[src/rtl/key_arb_pkg.sv]
// -----------------------------------------------------------------------------
// key_arb_pkg
// Shared definitions for the key event arbiter:
//   DEF_NUM_KEYS / DEF_IDX_W : default key count and key-index width
//   state_t                  : arbiter FSM states (IDLE, OFFER)
//   key_evt_t                : one note event {key index, press flag}
//   wrap_inc()               : index + 1 with wrap at n-1 (works for any n)
// -----------------------------------------------------------------------------
package key_arb_pkg;

    localparam int DEF_NUM_KEYS = 8;
    localparam int DEF_IDX_W    = 3;

    typedef enum logic {
        IDLE  = 1'b0,
        OFFER = 1'b1
    } state_t;

    typedef struct packed {
        logic [DEF_IDX_W-1:0] key;
        logic                 press;
    } key_evt_t;

    // Explicit compare instead of a power-of-2 modulo so odd key counts wrap
    // correctly.
    function automatic int wrap_inc(input int idx, input int n);
        return (idx == n - 1) ? 0 : idx + 1;
    endfunction

endpackage

[src/rtl/key_event_arbiter_rr_pick.sv]
// -----------------------------------------------------------------------------
// rr_pick
// Combinational round-robin picker. Scans the request vector starting at
// i_rr_ptr, wrapping from NUM_KEYS-1 back to 0, and returns the first set bit.
// The loop walks the rotated order directly, which is the rotate / find-first /
// unrotate operation folded into one pass.
// Ports:
//   i_req      in  NUM_KEYS  request vector
//   i_rr_ptr   in  IDX_W     index with highest priority this cycle
//   o_any_req  out 1         at least one request is set
//   o_winner   out IDX_W     granted index (0 when no request)
// -----------------------------------------------------------------------------
module rr_pick
    import key_arb_pkg::*;
#(
    parameter int NUM_KEYS = DEF_NUM_KEYS,
    parameter int IDX_W    = DEF_IDX_W
) (
    input  logic [NUM_KEYS-1:0] i_req,
    input  logic [IDX_W-1:0]    i_rr_ptr,
    output logic                o_any_req,
    output logic [IDX_W-1:0]    o_winner
);

    int               w_idx;
    logic [IDX_W-1:0] w_idx_v;
    logic             w_found;

    always_comb begin
        o_any_req = |i_req;
        o_winner  = '0;
        w_found   = 1'b0;
        w_idx     = 0;
        w_idx_v   = '0;
        for (int j = 0; j < NUM_KEYS; j++) begin
            w_idx = j + int'(i_rr_ptr);
            if (w_idx >= NUM_KEYS) begin
                w_idx = w_idx - NUM_KEYS;
            end
            w_idx_v = IDX_W'(w_idx);
            if (!w_found && i_req[w_idx_v]) begin
                w_found  = 1'b1;
                o_winner = w_idx_v;
            end
        end
    end

endmodule

[src/rtl/key_event_arbiter.sv]
// -----------------------------------------------------------------------------
// key_event_arbiter
// Collects per-key press/release pulses, keeps at most one pending press and
// one pending release per key, and offers them one at a time on a single
// valid/ready note-event channel in round-robin key order.
//
// Handshake: evt_valid rises with evt_key/evt_press already stable; all three
// hold unchanged until the cycle where evt_valid && evt_ready, which is the
// transfer. evt_valid then drops for exactly one cycle before the next offer.
//
// Optional feature (macro KEY_HOLD_TRACK_EN):
//   defined   : held_keys tracks accepted presses/releases; a release for a
//               key that is not held is silently consumed without an offer.
//   undefined : held_keys = 0 and every pending edge is offered.
//
// Ports:
//   clk, rst_n      clock, asynchronous active-low reset
//   key_press       NUM_KEYS 1-cycle press pulses
//   key_release     NUM_KEYS 1-cycle release pulses
//   evt_valid       event offered
//   evt_ready       consumer accepts
//   evt_key         key index of offered event
//   evt_press       1 = press, 0 = release
//   overflow        1-cycle pulse when an edge merged into a pending edge
//   held_keys       key-down map (0 unless KEY_HOLD_TRACK_EN)
//   dbg_state       FSM state
//   dbg_rr_ptr      round-robin pointer
// -----------------------------------------------------------------------------
module key_event_arbiter
    import key_arb_pkg::*;
#(
    parameter int NUM_KEYS = DEF_NUM_KEYS,
    parameter int IDX_W    = DEF_IDX_W
) (
    input  logic                clk,
    input  logic                rst_n,
    input  logic [NUM_KEYS-1:0] key_press,
    input  logic [NUM_KEYS-1:0] key_release,
    output logic                evt_valid,
    input  logic                evt_ready,
    output logic [IDX_W-1:0]    evt_key,
    output logic                evt_press,
    output logic                overflow,
    output logic [NUM_KEYS-1:0] held_keys,
    output state_t              dbg_state,
    output logic [IDX_W-1:0]    dbg_rr_ptr
);

    state_t              r_state;
    state_t              w_next_state;
    logic [NUM_KEYS-1:0] r_pend_p;
    logic [NUM_KEYS-1:0] r_pend_r;
    logic [IDX_W-1:0]    r_rr_ptr;
    logic [IDX_W-1:0]    r_evt_key;
    logic                r_evt_press;
    logic                r_overflow;

    logic [NUM_KEYS-1:0] w_req;
    logic                w_any_req;
    logic [IDX_W-1:0]    w_winner;
    logic                w_win_press;
    logic                w_accept;
    logic                w_drop;
    logic                w_load;
    logic [NUM_KEYS-1:0] w_clr_p;
    logic [NUM_KEYS-1:0] w_clr_r;
    logic [NUM_KEYS-1:0] w_merge;
    logic [IDX_W-1:0]    w_ptr_next;

    assign w_req = r_pend_p | r_pend_r;

    rr_pick #(
        .NUM_KEYS (NUM_KEYS),
        .IDX_W    (IDX_W)
    ) u_rr_pick (
        .i_req     (w_req),
        .i_rr_ptr  (r_rr_ptr),
        .o_any_req (w_any_req),
        .o_winner  (w_winner)
    );

    // Press wins over release within the same key.
    assign w_win_press = r_pend_p[w_winner];
    assign w_accept    = (r_state == OFFER) && evt_ready;

`ifdef KEY_HOLD_TRACK_EN
    logic [NUM_KEYS-1:0] r_held;

    always_ff @(posedge clk or negedge rst_n) begin
        if (!rst_n) begin
            r_held <= '0;
        end else if (w_accept) begin
            r_held[r_evt_key] <= r_evt_press;
        end
    end

    // A release for a key that is not down is consumed straight from IDLE.
    assign w_drop    = (r_state == IDLE) && w_any_req && !w_win_press && !r_held[w_winner];
    assign held_keys = r_held;
`else
    assign w_drop    = 1'b0;
    assign held_keys = '0;
`endif

    // FSM next-state
    always_comb begin
        w_next_state = r_state;
        w_load       = 1'b0;
        case (r_state)
            IDLE: begin
                if (w_any_req && !w_drop) begin
                    w_load       = 1'b1;
                    w_next_state = OFFER;
                end
            end
            OFFER: begin
                if (evt_ready) begin
                    w_next_state = IDLE;
                end
            end
            default: w_next_state = IDLE;
        endcase
    end

    // Pending-bit clears and pointer advance for the served (or dropped) edge.
    always_comb begin
        w_clr_p    = '0;
        w_clr_r    = '0;
        w_ptr_next = r_rr_ptr;
        if (w_accept) begin
            if (r_evt_press) begin
                w_clr_p[r_evt_key] = 1'b1;
            end else begin
                w_clr_r[r_evt_key] = 1'b1;
            end
            // Stay on this key when its release is still waiting so the
            // release follows the press directly.
            if (r_evt_press && r_pend_r[r_evt_key]) begin
                w_ptr_next = r_evt_key;
            end else begin
                w_ptr_next = IDX_W'(wrap_inc(int'(r_evt_key), NUM_KEYS));
            end
        end else if (w_drop) begin
            w_clr_r[w_winner] = 1'b1;
            w_ptr_next        = IDX_W'(wrap_inc(int'(w_winner), NUM_KEYS));
        end
    end

    // An edge landing on the cycle its bit is cleared re-arms the bit and is
    // not a merge.
    assign w_merge = (key_press & r_pend_p & ~w_clr_p) | (key_release & r_pend_r & ~w_clr_r);

    always_ff @(posedge clk or negedge rst_n) begin
        if (!rst_n) begin
            r_state     <= IDLE;
            r_pend_p    <= '0;
            r_pend_r    <= '0;
            r_rr_ptr    <= '0;
            r_evt_key   <= '0;
            r_evt_press <= 1'b0;
            r_overflow  <= 1'b0;
        end else begin
            r_state    <= w_next_state;
            r_pend_p   <= (r_pend_p & ~w_clr_p) | key_press;
            r_pend_r   <= (r_pend_r & ~w_clr_r) | key_release;
            r_rr_ptr   <= w_ptr_next;
            r_overflow <= |w_merge;
            if (w_load) begin
                r_evt_key   <= w_winner;
                r_evt_press <= w_win_press;
            end
        end
    end

    assign evt_valid  = (r_state == OFFER);
    assign evt_key    = r_evt_key;
    assign evt_press  = r_evt_press;
    assign overflow   = r_overflow;
    assign dbg_state  = r_state;
    assign dbg_rr_ptr = r_rr_ptr;

endmodule
[config.mk]
export PLATFORM = ihp-sg13g2
export DESIGN_NAME = key_event_arbiter
export DESIGN_NICKNAME = d
export VERILOG_FILES = /design/src/rtl/key_arb_pkg.sv /design/src/rtl/key_event_arbiter_rr_pick.sv /design/src/rtl/key_event_arbiter.sv
export SDC_FILE = /design/constraint.sdc
export NUM_CORES = 1
export LEC_CHECK = 0
export ABC_AREA = 1
export BUFFER_PORTS_ARGS = -buffer_cell sg13g2_buf_2
export CORE_AREA = 20 20 105 108
export DETAILED_ROUTE_END_ITERATION = 8
export DIE_AREA = 0 0 125 128
export GPL_ROUTABILITY_DRIVEN = 0
export PLACE_DENSITY = 0.74
export SLEW_MARGIN = 20
export SYNTH_ARGS = -nofsm -noshare
export SYNTH_HDL_FRONTEND = slang
export SYNTH_SLANG_ARGS = --single-unit
[constraint.sdc]
create_clock -name clk -period 1.65 [get_ports clk]
set_input_delay 0.2475 -clock clk [delete_from_list [all_inputs] [get_ports clk]]
set_output_delay 0.2475 -clock clk [all_outputs]
set_load 0.03 [all_outputs]
=== Yosys cells after proc, flatten, opt, wreduce, memory -nomap -nowiden ===
Index checks and enable logic that the tools add are counted.

* Register bits: 25
* Input port bits: 19
* Output and inout bits: 18

* Add/subtract/negate cells: 16
* Magnitude comparators: 19
* Eq/ne operators: 1
* Muxes and demuxes: 56
* Bitwise operators: 13
* Reductions and logical operators: 19

{| class="wikitable"
|+ Operators by type and width
! operator !! number
|-
| two-way mux 3 bit || 19
|-
| AND 8 bit || 6
|-
| less-than comparator 3 x 4 -> 1 bit, second input constant || 10
|-
| two-way mux 8 bit || 4
|-
| bitwise OR 8 bit || 4
|-
| binary-select mux 1 bit (select 3 bit) || 10
|-
| >= comparator 4 bit, second input constant || 7
|-
| subtractor 3 x 1 -> 3 bit, second input constant || 8
|-
| two-way mux 1 bit || 21
|-
| adder 3 x 3 -> 4 bit, first input constant || 4
|-
| inverter 8 bit || 2
|-
| OR reduction 8 bit || 2
|-
| logical AND 1 bit || 10
|-
| adder 2 x 3 -> 4 bit, first input constant || 2
|-
| zero test 1 bit || 7
|-
| adder 1 x 3 -> 4 bit, first input constant || 1
|-
| >= comparator 3 x 4 -> 1 bit, second input constant || 1
|-
| adder 3 x 1 -> 3 bit, second input constant || 1
|-
| demux 1 bit (select 3 bit) || 1
|-
| == test 3 x 1 -> 1 bit, second input constant || 1
|-
| >= comparator 3 x 1 -> 1 bit, second input constant || 1
|-
| one-hot mux 1 bit (2 select lines) || 1
|-
| inverter 1 bit || 1
|}

=== Longest topological paths before layout ===
Gate-level depths: netlist of the first run.

* Depth after elaboration: 28
* Gate-level depth with buffers: 20
* Depth with buffers taken out: 19

=== By module ===
A second synthesis of the first run with hierarchy kept.

* Cell total of the unflattened synthesis: 314
* Area total of the unflattened synthesis: 3681.4 µm²

{| class="wikitable"
|+ By module, submodules not included
! module !! instances !! cells an instance !! area an instance (µm²) !! seq. area each (µm²)
|-
| key_event_arbiter || 1 || 185 || 2552.8 || 1224.7
|-
| rr_pick || 1 || 129 || 1128.6 || 0.0
|}

=== Worst setup path before layout of the first run ===
Ideal clock, no wire load.

* Path type: reg2reg
* Start: register r_rr_ptr[0], in the netlist dbg_rr_ptr[0]
* End: register r_evt_press, in the netlist evt_press
* Arrival: 1630 ps
* Required time: 1531 ps
* Path slack: -99 ps
* Stages on the path, launching flop included: 19
* Buffers on the path: 2
* Path through: dfrbpq_1 -> buf_8 -> buf_4 -> nand2_1 -> nand3_1 -> nand2_1 -> nand2_1 -> nand2_1 -> nor2_2 -> nand4_1 -> nor2_2 -> nand3_1 -> nand2_2 -> nand2_1 -> nand2_1 -> nand2_1 -> nand2_1 -> nand2_1 -> nand3_1

* Word-level cells in the longest chain between the ends: 28
* Elaborated cells on any way between the ends: 78
* Those cells by class: add/sub: 15; order compare: 8; mux: 41; reduce/logical: 14

{| class="wikitable"
|+ Ends and longest elaborated chain
! what !! RTL line !! text
|-
| start: declaration || key_event_arbiter.sv:53 || <nowiki>logic [IDX_W-1:0] r_rr_ptr;</nowiki>
|-
| start signal: assignment || key_event_arbiter.sv:166 || <nowiki>r_rr_ptr <= w_ptr_next;</nowiki>
|-
| branches (longest 25 deep; another with adder 1 x 3 -> 4 bit) || n/a ||
|-
| two-way mux 3 bit * || key_event_arbiter_rr_pick.sv:41 || <nowiki>if (!w_found && i_req[w_idx_v]) begin</nowiki>
|-
| binary-select mux 1 bit (select 3 bit) * || key_event_arbiter.sv:83 || <nowiki>assign w_win_press = r_pend_p[w_winner];</nowiki>
|-
| two-way mux 1 bit (implied by the code) * || key_event_arbiter.sv:83 ||
|-
| end signal: assignment || key_event_arbiter.sv:170 || <nowiki>r_evt_press <= w_win_press;</nowiki>
|-
| end: declaration || key_event_arbiter.sv:55 || <nowiki>logic r_evt_press;</nowiki>
|}

Every way passes the cells marked *. The select of a mux whose other input is x is not followed.
A chain may end at the register's enable or synchronous reset.

=== Final worst setup path of the first run ===
Ends and elaborated chain as after synthesis.

==> impl_metrics.tcl, run 1 <==
set metrics [dict create \
    status "finished with violations" \
    violations "setup timing" \
    fin_tns_setup_ps -80.95 \
    design_area_um2 4746 \
    fill_cells 410 \
    post-route-period-util 1.040 \
    fmax_ghz 0.5830 \
    hold_depth 2 \
    first_global_vias 2336 \
    place_area_um2 4489 \
    p_per_area_nw_per_um2 750.6 \
    clkLatencyLatePin_ps 200 \
    syn_inst 326 \
    vias 2388 \
    ctsHtreeMaxLevel 2 \
    skew_ps 12.97 \
    power.leakage_nw 158.0 \
    drv_slew 0 \
    numPortBuffers 28 \
    hold_violations 0 \
    grt_max_degree 9 \
    multi_input_area_um2 2143 \
    core_um2 7025 \
    syn_area_um2 3654 \
    postRouteAntennaNets 0 \
    max_cap_viol_count 0 \
    area_delta_synth_final_pct 29.89 \
    ys_ff_latch 25 \
    cts_num_sinks 25 \
    nNetsFinal 471 \
    drtIter0Drc 126 \
    ys_types 27 \
    drc 0 \
    total_power_mw 3.563 \
    routedWlPerCell_um 18.65 \
    dp_cells 435 \
    antenna_cells 0 \
    start_util 0.5201 \
    worstSetupEndpointType "flop" \
    required_ps 1740 \
    drv_fanout 0 \
    via_per_inst 5.272 \
    r2r_slack_ps -70 \
    startpoint "dbg_rr_ptr[0]" \
    seqCellArea_um2 1230 \
    path_clk_slew_ps 60 \
    setup_violations 2 \
    worst_hold_path_type "input pin to flop" \
    path_class "flop to flop" \
    r2r-start "dbg_rr_ptr[0]" \
    cts_buffers 5 \
    grt_usage 0.07414 \
    die_area_um2 16000 \
    cts_tree "done" \
    min_period_ps 1715 \
    crit_path_start_kind "flop" \
    clock_path_buffers 2 \
    setup_slack_ps -65.21 \
    hpwl_um 6885 \
    yosysTopAreaCell "dfrbpq_1" \
    synth_area_per_cell_um2 11.21 \
    yosys_warnings 1 \
    arrival_ps 1810 \
    synth_area_leaders "dfrbpq_1 (34%), nand2_1 (19%), nand3_1 (7.9%)" \
    worst-path-max-fanout 8 \
    taps 0 \
    endpoint "evt_press" \
    cts-root-buf "buf_4" \
    reg2reg_to "evt_press" \
    die-width_um 125 \
    ir_worst_vdd_uv 5940 \
    synth_ff_type "dfrbpq_1" \
    worstMarginPinSlew_ps 256.1 \
    drt_pass1_iterations 4 \
    io_pins 37 \
    drt_wl_total_um 8448 \
    synth.top_cell.area_share 0.3352 \
    hold_buffers 0 \
    layout-drive-gt1-share 0.1634 \
    dp_slack_ps -96.93 \
    r2r_cells 17 \
    grt_pass1_wl_um 13410 \
    fp.dieH_um 128 \
    seq_area_frac_synth 0.3352 \
    overflow 0 \
    final_cells 453 \
    row_count 22 \
    max-slew-margin-rel 0.8978 \
    antenna_found_initial 0 \
    rsz0062_at_grt "true" \
]
[cell families (layout without fill, tap and decap cells)]
logic type      after synthesis  in the layout  share of synthesized area
flops                        25             25                     0.3352
simple gates                203            203                     0.4464
other cells                   1              8                   0.001986
compound gates               37             37                    0.09680
xor+xnor                      5              5                    0.01986
buf+inv                      55            175                    0.09980
[worst min-delay path by stage]
stage	start	to	slack, ps
2_1_floorplan	r_pend_r[6]	r_pend_r[6]	290
3_3_place_gp	dbg_state	dbg_state	330
3_5_place_dp	dbg_state	dbg_state	340
4_1_cts	evt_ready	dbg_state	180
5_1_grt	evt_ready	dbg_state	190
6_report	evt_ready	dbg_state	190
[state kept, by name, indices dropped and copies added, names as in the netlist]
name,flops
evt_key,3
r_pend_r,8
dbg_state,1
overflow,1
dbg_rr_ptr,3
evt_press,1
r_pend_p,8
[metal layers]
layer | global-route usage | vias up | wire, um | part of all wire
Metal1 | - | 1306 | - | -
Metal2 | 0.1914 | 1007 | 4370 | 0.52
Metal3 | 0.1158 | 75 | 3595 | 0.43
Metal4 | 0 | 0 | 482 | 0.057
Metal5 | 0 | - | 0 | 0
[synth_stat cells (all sizes together) (2+ instances only)]
cell	instances
inv	42
nand2	99
nor4	2
xor2	2
nor2b	4
o21ai	19
or2	6
xnor2	3
nor3	12
nand3	32
nand4	6
nor2	37
buf	13
a22oi	2
a21oi	14
nand2b	4
dfrbpq	25
[power by group]
| part | total, mW | internal [mW] | switching, mW |
|---|---|---|---|
| Sequential | 1.05 | 0.948 | 0.103 |
| Clock | 0.258 | 0.118 | 0.140 |
| Combinational | 2.25 | 0.909 | 1.35 |
[worst max-delay path, cell delays in order, from the launching register on]
cell	delay, ps
dfrbpq_2	250
buf_8	100
nand2_1	80
nand3_1	70
nand2_1	80
nand2_1	80
nand2_2	70
nor2_2	90
nand4_1	100
buf_2	110
nor2_1	90
nor3_1	60
nand2_1	60
nand2_2	70
inv_1	60
nand3_1	100
nand3_1	60
nand3_1	70
[cell type report]
| type | count | area share |
|---|---|---|
| sequential | 25 | 0.2592 |
| tie | 8 | 0.01223 |
| timing repair buffer | 125 | 0.2087 |
| clock inverter | 3 | 0.003440 |
| inverter | 42 | 0.04969 |
| multi-input combinational | 245 | 0.4515 |
| clock buffer | 5 | 0.01529 |
[per-stage QoR]
step / utilization / hold WS (ps)
global placement: 0.6389 / 327.6
CTS: 0.6637 / 178.5
detailed placement: 0.6389 / 336.8
finish: 0.6756 / 188.4
floorplan: - / 292.7
global route: 0.6756 / 191.4
[repair_timing]
item,in CTS,in global routing
setup endpoints to repair,4,4
gates resized for setup,18,8
endpoints found under the hold margin,0,0
pin swaps,6,8
setup buffers,4,7
[cell usage in the layout (no fill, tap or decap), types with 4 or more instances in the layout]
cell type	count
a21oi_1	12
nand4_1	6
tielo	8
nand2_1	85
nand2b_1	4
nand2_2	14
inv_1	43
dfrbpq_1	22
nor2_1	25
buf_1	90
o21ai_1	19
buf_2	33
nor2_2	12
nor3_1	12
buf_4	6
or2_1	6
nand3_1	32
(Power assumes the default switching activity.)
==> inputs of run 2 (changes only) <==
- ABC_AREA: 1 -> not set
- CORE_AREA: 20 20 105 108 -> 20 20 109 112
- DIE_AREA: 0 0 125 128 -> 0 0 129 132
==> run 2 against run 1 <==
  * The run still ends with setup timing unresolved
  * Wire length rose by 17%
  * Clock skew fell by 8.0 ps
  * Worst setup slack got worse by 240 ps
  * Cell count fell by 8.2%
  * Critical path type unchanged
==> impl_metrics.tcl, run 2 <==
set metrics [dict create \
    first_global_vias 2441 \
    antenna_cells 0 \
    cts_num_sinks 25 \
    max-slew-margin-rel 0.8880 \
    max_cap_viol_count 0 \
    clock_path_buffers 2 \
    startpoint "dbg_rr_ptr[0]" \
    path_clk_slew_ps 50 \
    grt_pass1_wl_um 15360 \
    yosysMostFrequentCell "dfrbpq_1" \
    fmax_ghz 0.5124 \
    power.leakage_nw 183.1 \
    yosys_warnings 1 \
    row_count 23 \
    start_util 0.5276 \
    r2r_slack_ps -300 \
    cts_tree "done" \
    overflow 0 \
    ys_types 38 \
    required_ps 1730 \
    drt_wl_total_um 9895 \
    worstSetupEndpointType "flop" \
    design_area_um2 5233 \
    cts-root-buf "buf_4" \
    p_comb_frac 0.568 \
    layout-drive-gt1-share 0.1875 \
    via_per_inst 6.135 \
    drc 0 \
    postRouteAntennaNets 0 \
    routedWlPerCell_um 23.79 \
    grt_max_degree 9 \
    grt_usage 0.07886 \
    ys_top_cells_by_count "dfrbpq_1 (25), nand2_1 (24), nor2_1 (23)" \
    post-route-period-util 1.183 \
    vias 2552 \
    arrival_ps 2030 \
    mostFrequentLayoutCells "buf_1 (102), buf_2 (43), nand2_1 (23)" \
    antenna_found_initial 0 \
    drv_fanout 0 \
    yosysTopAreaCell "dfrbpq_1" \
    setup_slack_ps -301.7 \
    die-width_um 129 \
    path_class "flop to flop" \
    io_pins 37 \
    nNetsFinal 434 \
    hold_buffers 0 \
    worstMarginPinSlew_ps 280.9 \
    drv_slew 0 \
    endpoint "evt_press" \
    ir_worst_vdd_uv 5252 \
    status "finished with violations" \
    seq_area_frac_synth 0.3007 \
    worst_hold_path_type "input pin to flop" \
    clkLatencyLatePin_ps 200 \
    p_per_area_nw_per_um2 565.1 \
    die_area_um2 17030 \
    synth_area_per_cell_um2 14.92 \
    drt_pass1_iterations 4 \
    setup_violations 4 \
    reg2reg_to "evt_press" \
    seq_power_share 0.348 \
    synth.top_cell.area_share 0.3007 \
    final_cells 416 \
    cts_buffers 5 \
    min_period_ps 1952 \
    switchingPower_mw 1.035 \
    syn_inst 273 \
    dp_cells 384 \
    rsz0062_at_grt "true" \
    worst-path-max-fanout 6 \
    place_area_um2 4910 \
    ys_ff_latch 25 \
    skew_ps 4.941 \
    area_delta_synth_final_pct 28.46 \
    taps 0 \
    final_common_cell "buf_1" \
    hold_violations 0 \
    syn_area_um2 4073 \
    reg_top3 "r_pend_p: 8 flops, r_pend_r: 8 flops" \
    synth_area_leaders "dfrbpq_1 (30%), mux4_1 (12%), mux2_1 (6.2%)" \
    core_um2 7720 \
    ctsHtreeMaxLevel 2 \
    r2r-start "dbg_rr_ptr[0]" \
    fp.dieH_um 132 \
    p_sw_frac 0.3499 \
    fill_cells 400 \
    violations "setup timing" \
    synth_ff_type "dfrbpq_1" \
    hpwl_um 8123 \
    crit_path_start_kind "flop" \
    clkPwrFrac 0.084 \
    numPortBuffers 28 \
    power.internal_mw 1.922 \
    drtIter0Drc 196 \
    r2r_cells 11 \
]
## run 2: worst min-delay path by stage
stage,slack [ps],start,depth (start not counted),to
detailed placement,400,dbg_state,2,dbg_state
floorplan,300,r_pend_p[5],2,r_pend_p[5]
global route,200,key_release[5],2,r_pend_r[5]
finish,210,key_release[5],2,r_pend_r[5]
global placement,390,dbg_state,2,dbg_state
CTS,210,key_release[5],2,r_pend_r[5]
## run 2: cells by family after synthesis
group                     Yosys count  synth area share
other                               1          0.001782
DFF                                25            0.3007
AOI/OAI and AO/OA                  62            0.1572
buffers and inverters              36           0.07796
and+or+nand+nor                   115            0.2495
xor gates and xnor gates            4           0.01426
muxes                              30            0.1987
## run 2: what timing repair did
action,4_1_cts,5_1_grt
pin swaps,11,8
gates resized for setup,7,11
endpoints found under the hold margin,0,0
gates cloned,0,0
setup endpoints to repair,4,4
setup buffers,18,8
## run 2: area by class of cell
class	instances	area (um2)	share of cell area
clock buffer	5	72.58	0.01387
clock inverter	3	16.33	0.003121
inverter	16	105.2	0.02011
multi-input combinational	211	2567	0.4906
sequential	25	1230	0.2351
tie	8	58.06	0.01110
timing repair buffer	148	1183	0.2261
## run 2: power by group through the flow
| stage | sequential, mW | clock, mW | combinational (mW) |
|---|---|---|---|
| after global routing | 1.04 | 0.277 | 1.80 |
| after CTS | 1.03 | 0.256 | 1.63 |
| final | 1.03 | 0.249 | 1.68 |
| after global placement | 1.04 | 0 | 1.56 |
| after detailed placement | 1.04 | 0 | 1.59 |
| after floorplan | 1.10 | 0 | 1.13 |
## run 2: metal layers
metal,vias up,wire length [um],global-route usage
Metal2,1150,5285,0.2059
Metal5,-,0,0
Metal4,0,636,0
Metal3,117,3973,0.1182
Metal1,1285,-,-
## run 2: critical path, cell delays in order, from the launching register on
cell	delay, ps
dfrbpq_2	230
buf_1	120
mux2_2	220
mux4_1	280
buf_4	110
nor2_2	80
a21o_1	120
mux2_1	100
mux2_2	130
mux4_1	230
a21o_1	110
a21o_1	100
## run 2: stage by stage
step	utilization	power [mW]	setup TNS [ps]	setup slack (ps)	hold slack [ps]
floorplan	-	2.231	-249.4	-249.4	298.7
global placement	0.6360	2.604	-340.9	-233.5	385.4
detailed placement	0.6360	2.632	-427.4	-277.3	399.8
CTS	0.6675	2.919	-563.9	-266.5	207.4
global route	0.6778	3.120	-1267	-411.7	200.8
finish	0.6778	2.957	-815.0	-301.7	214.5
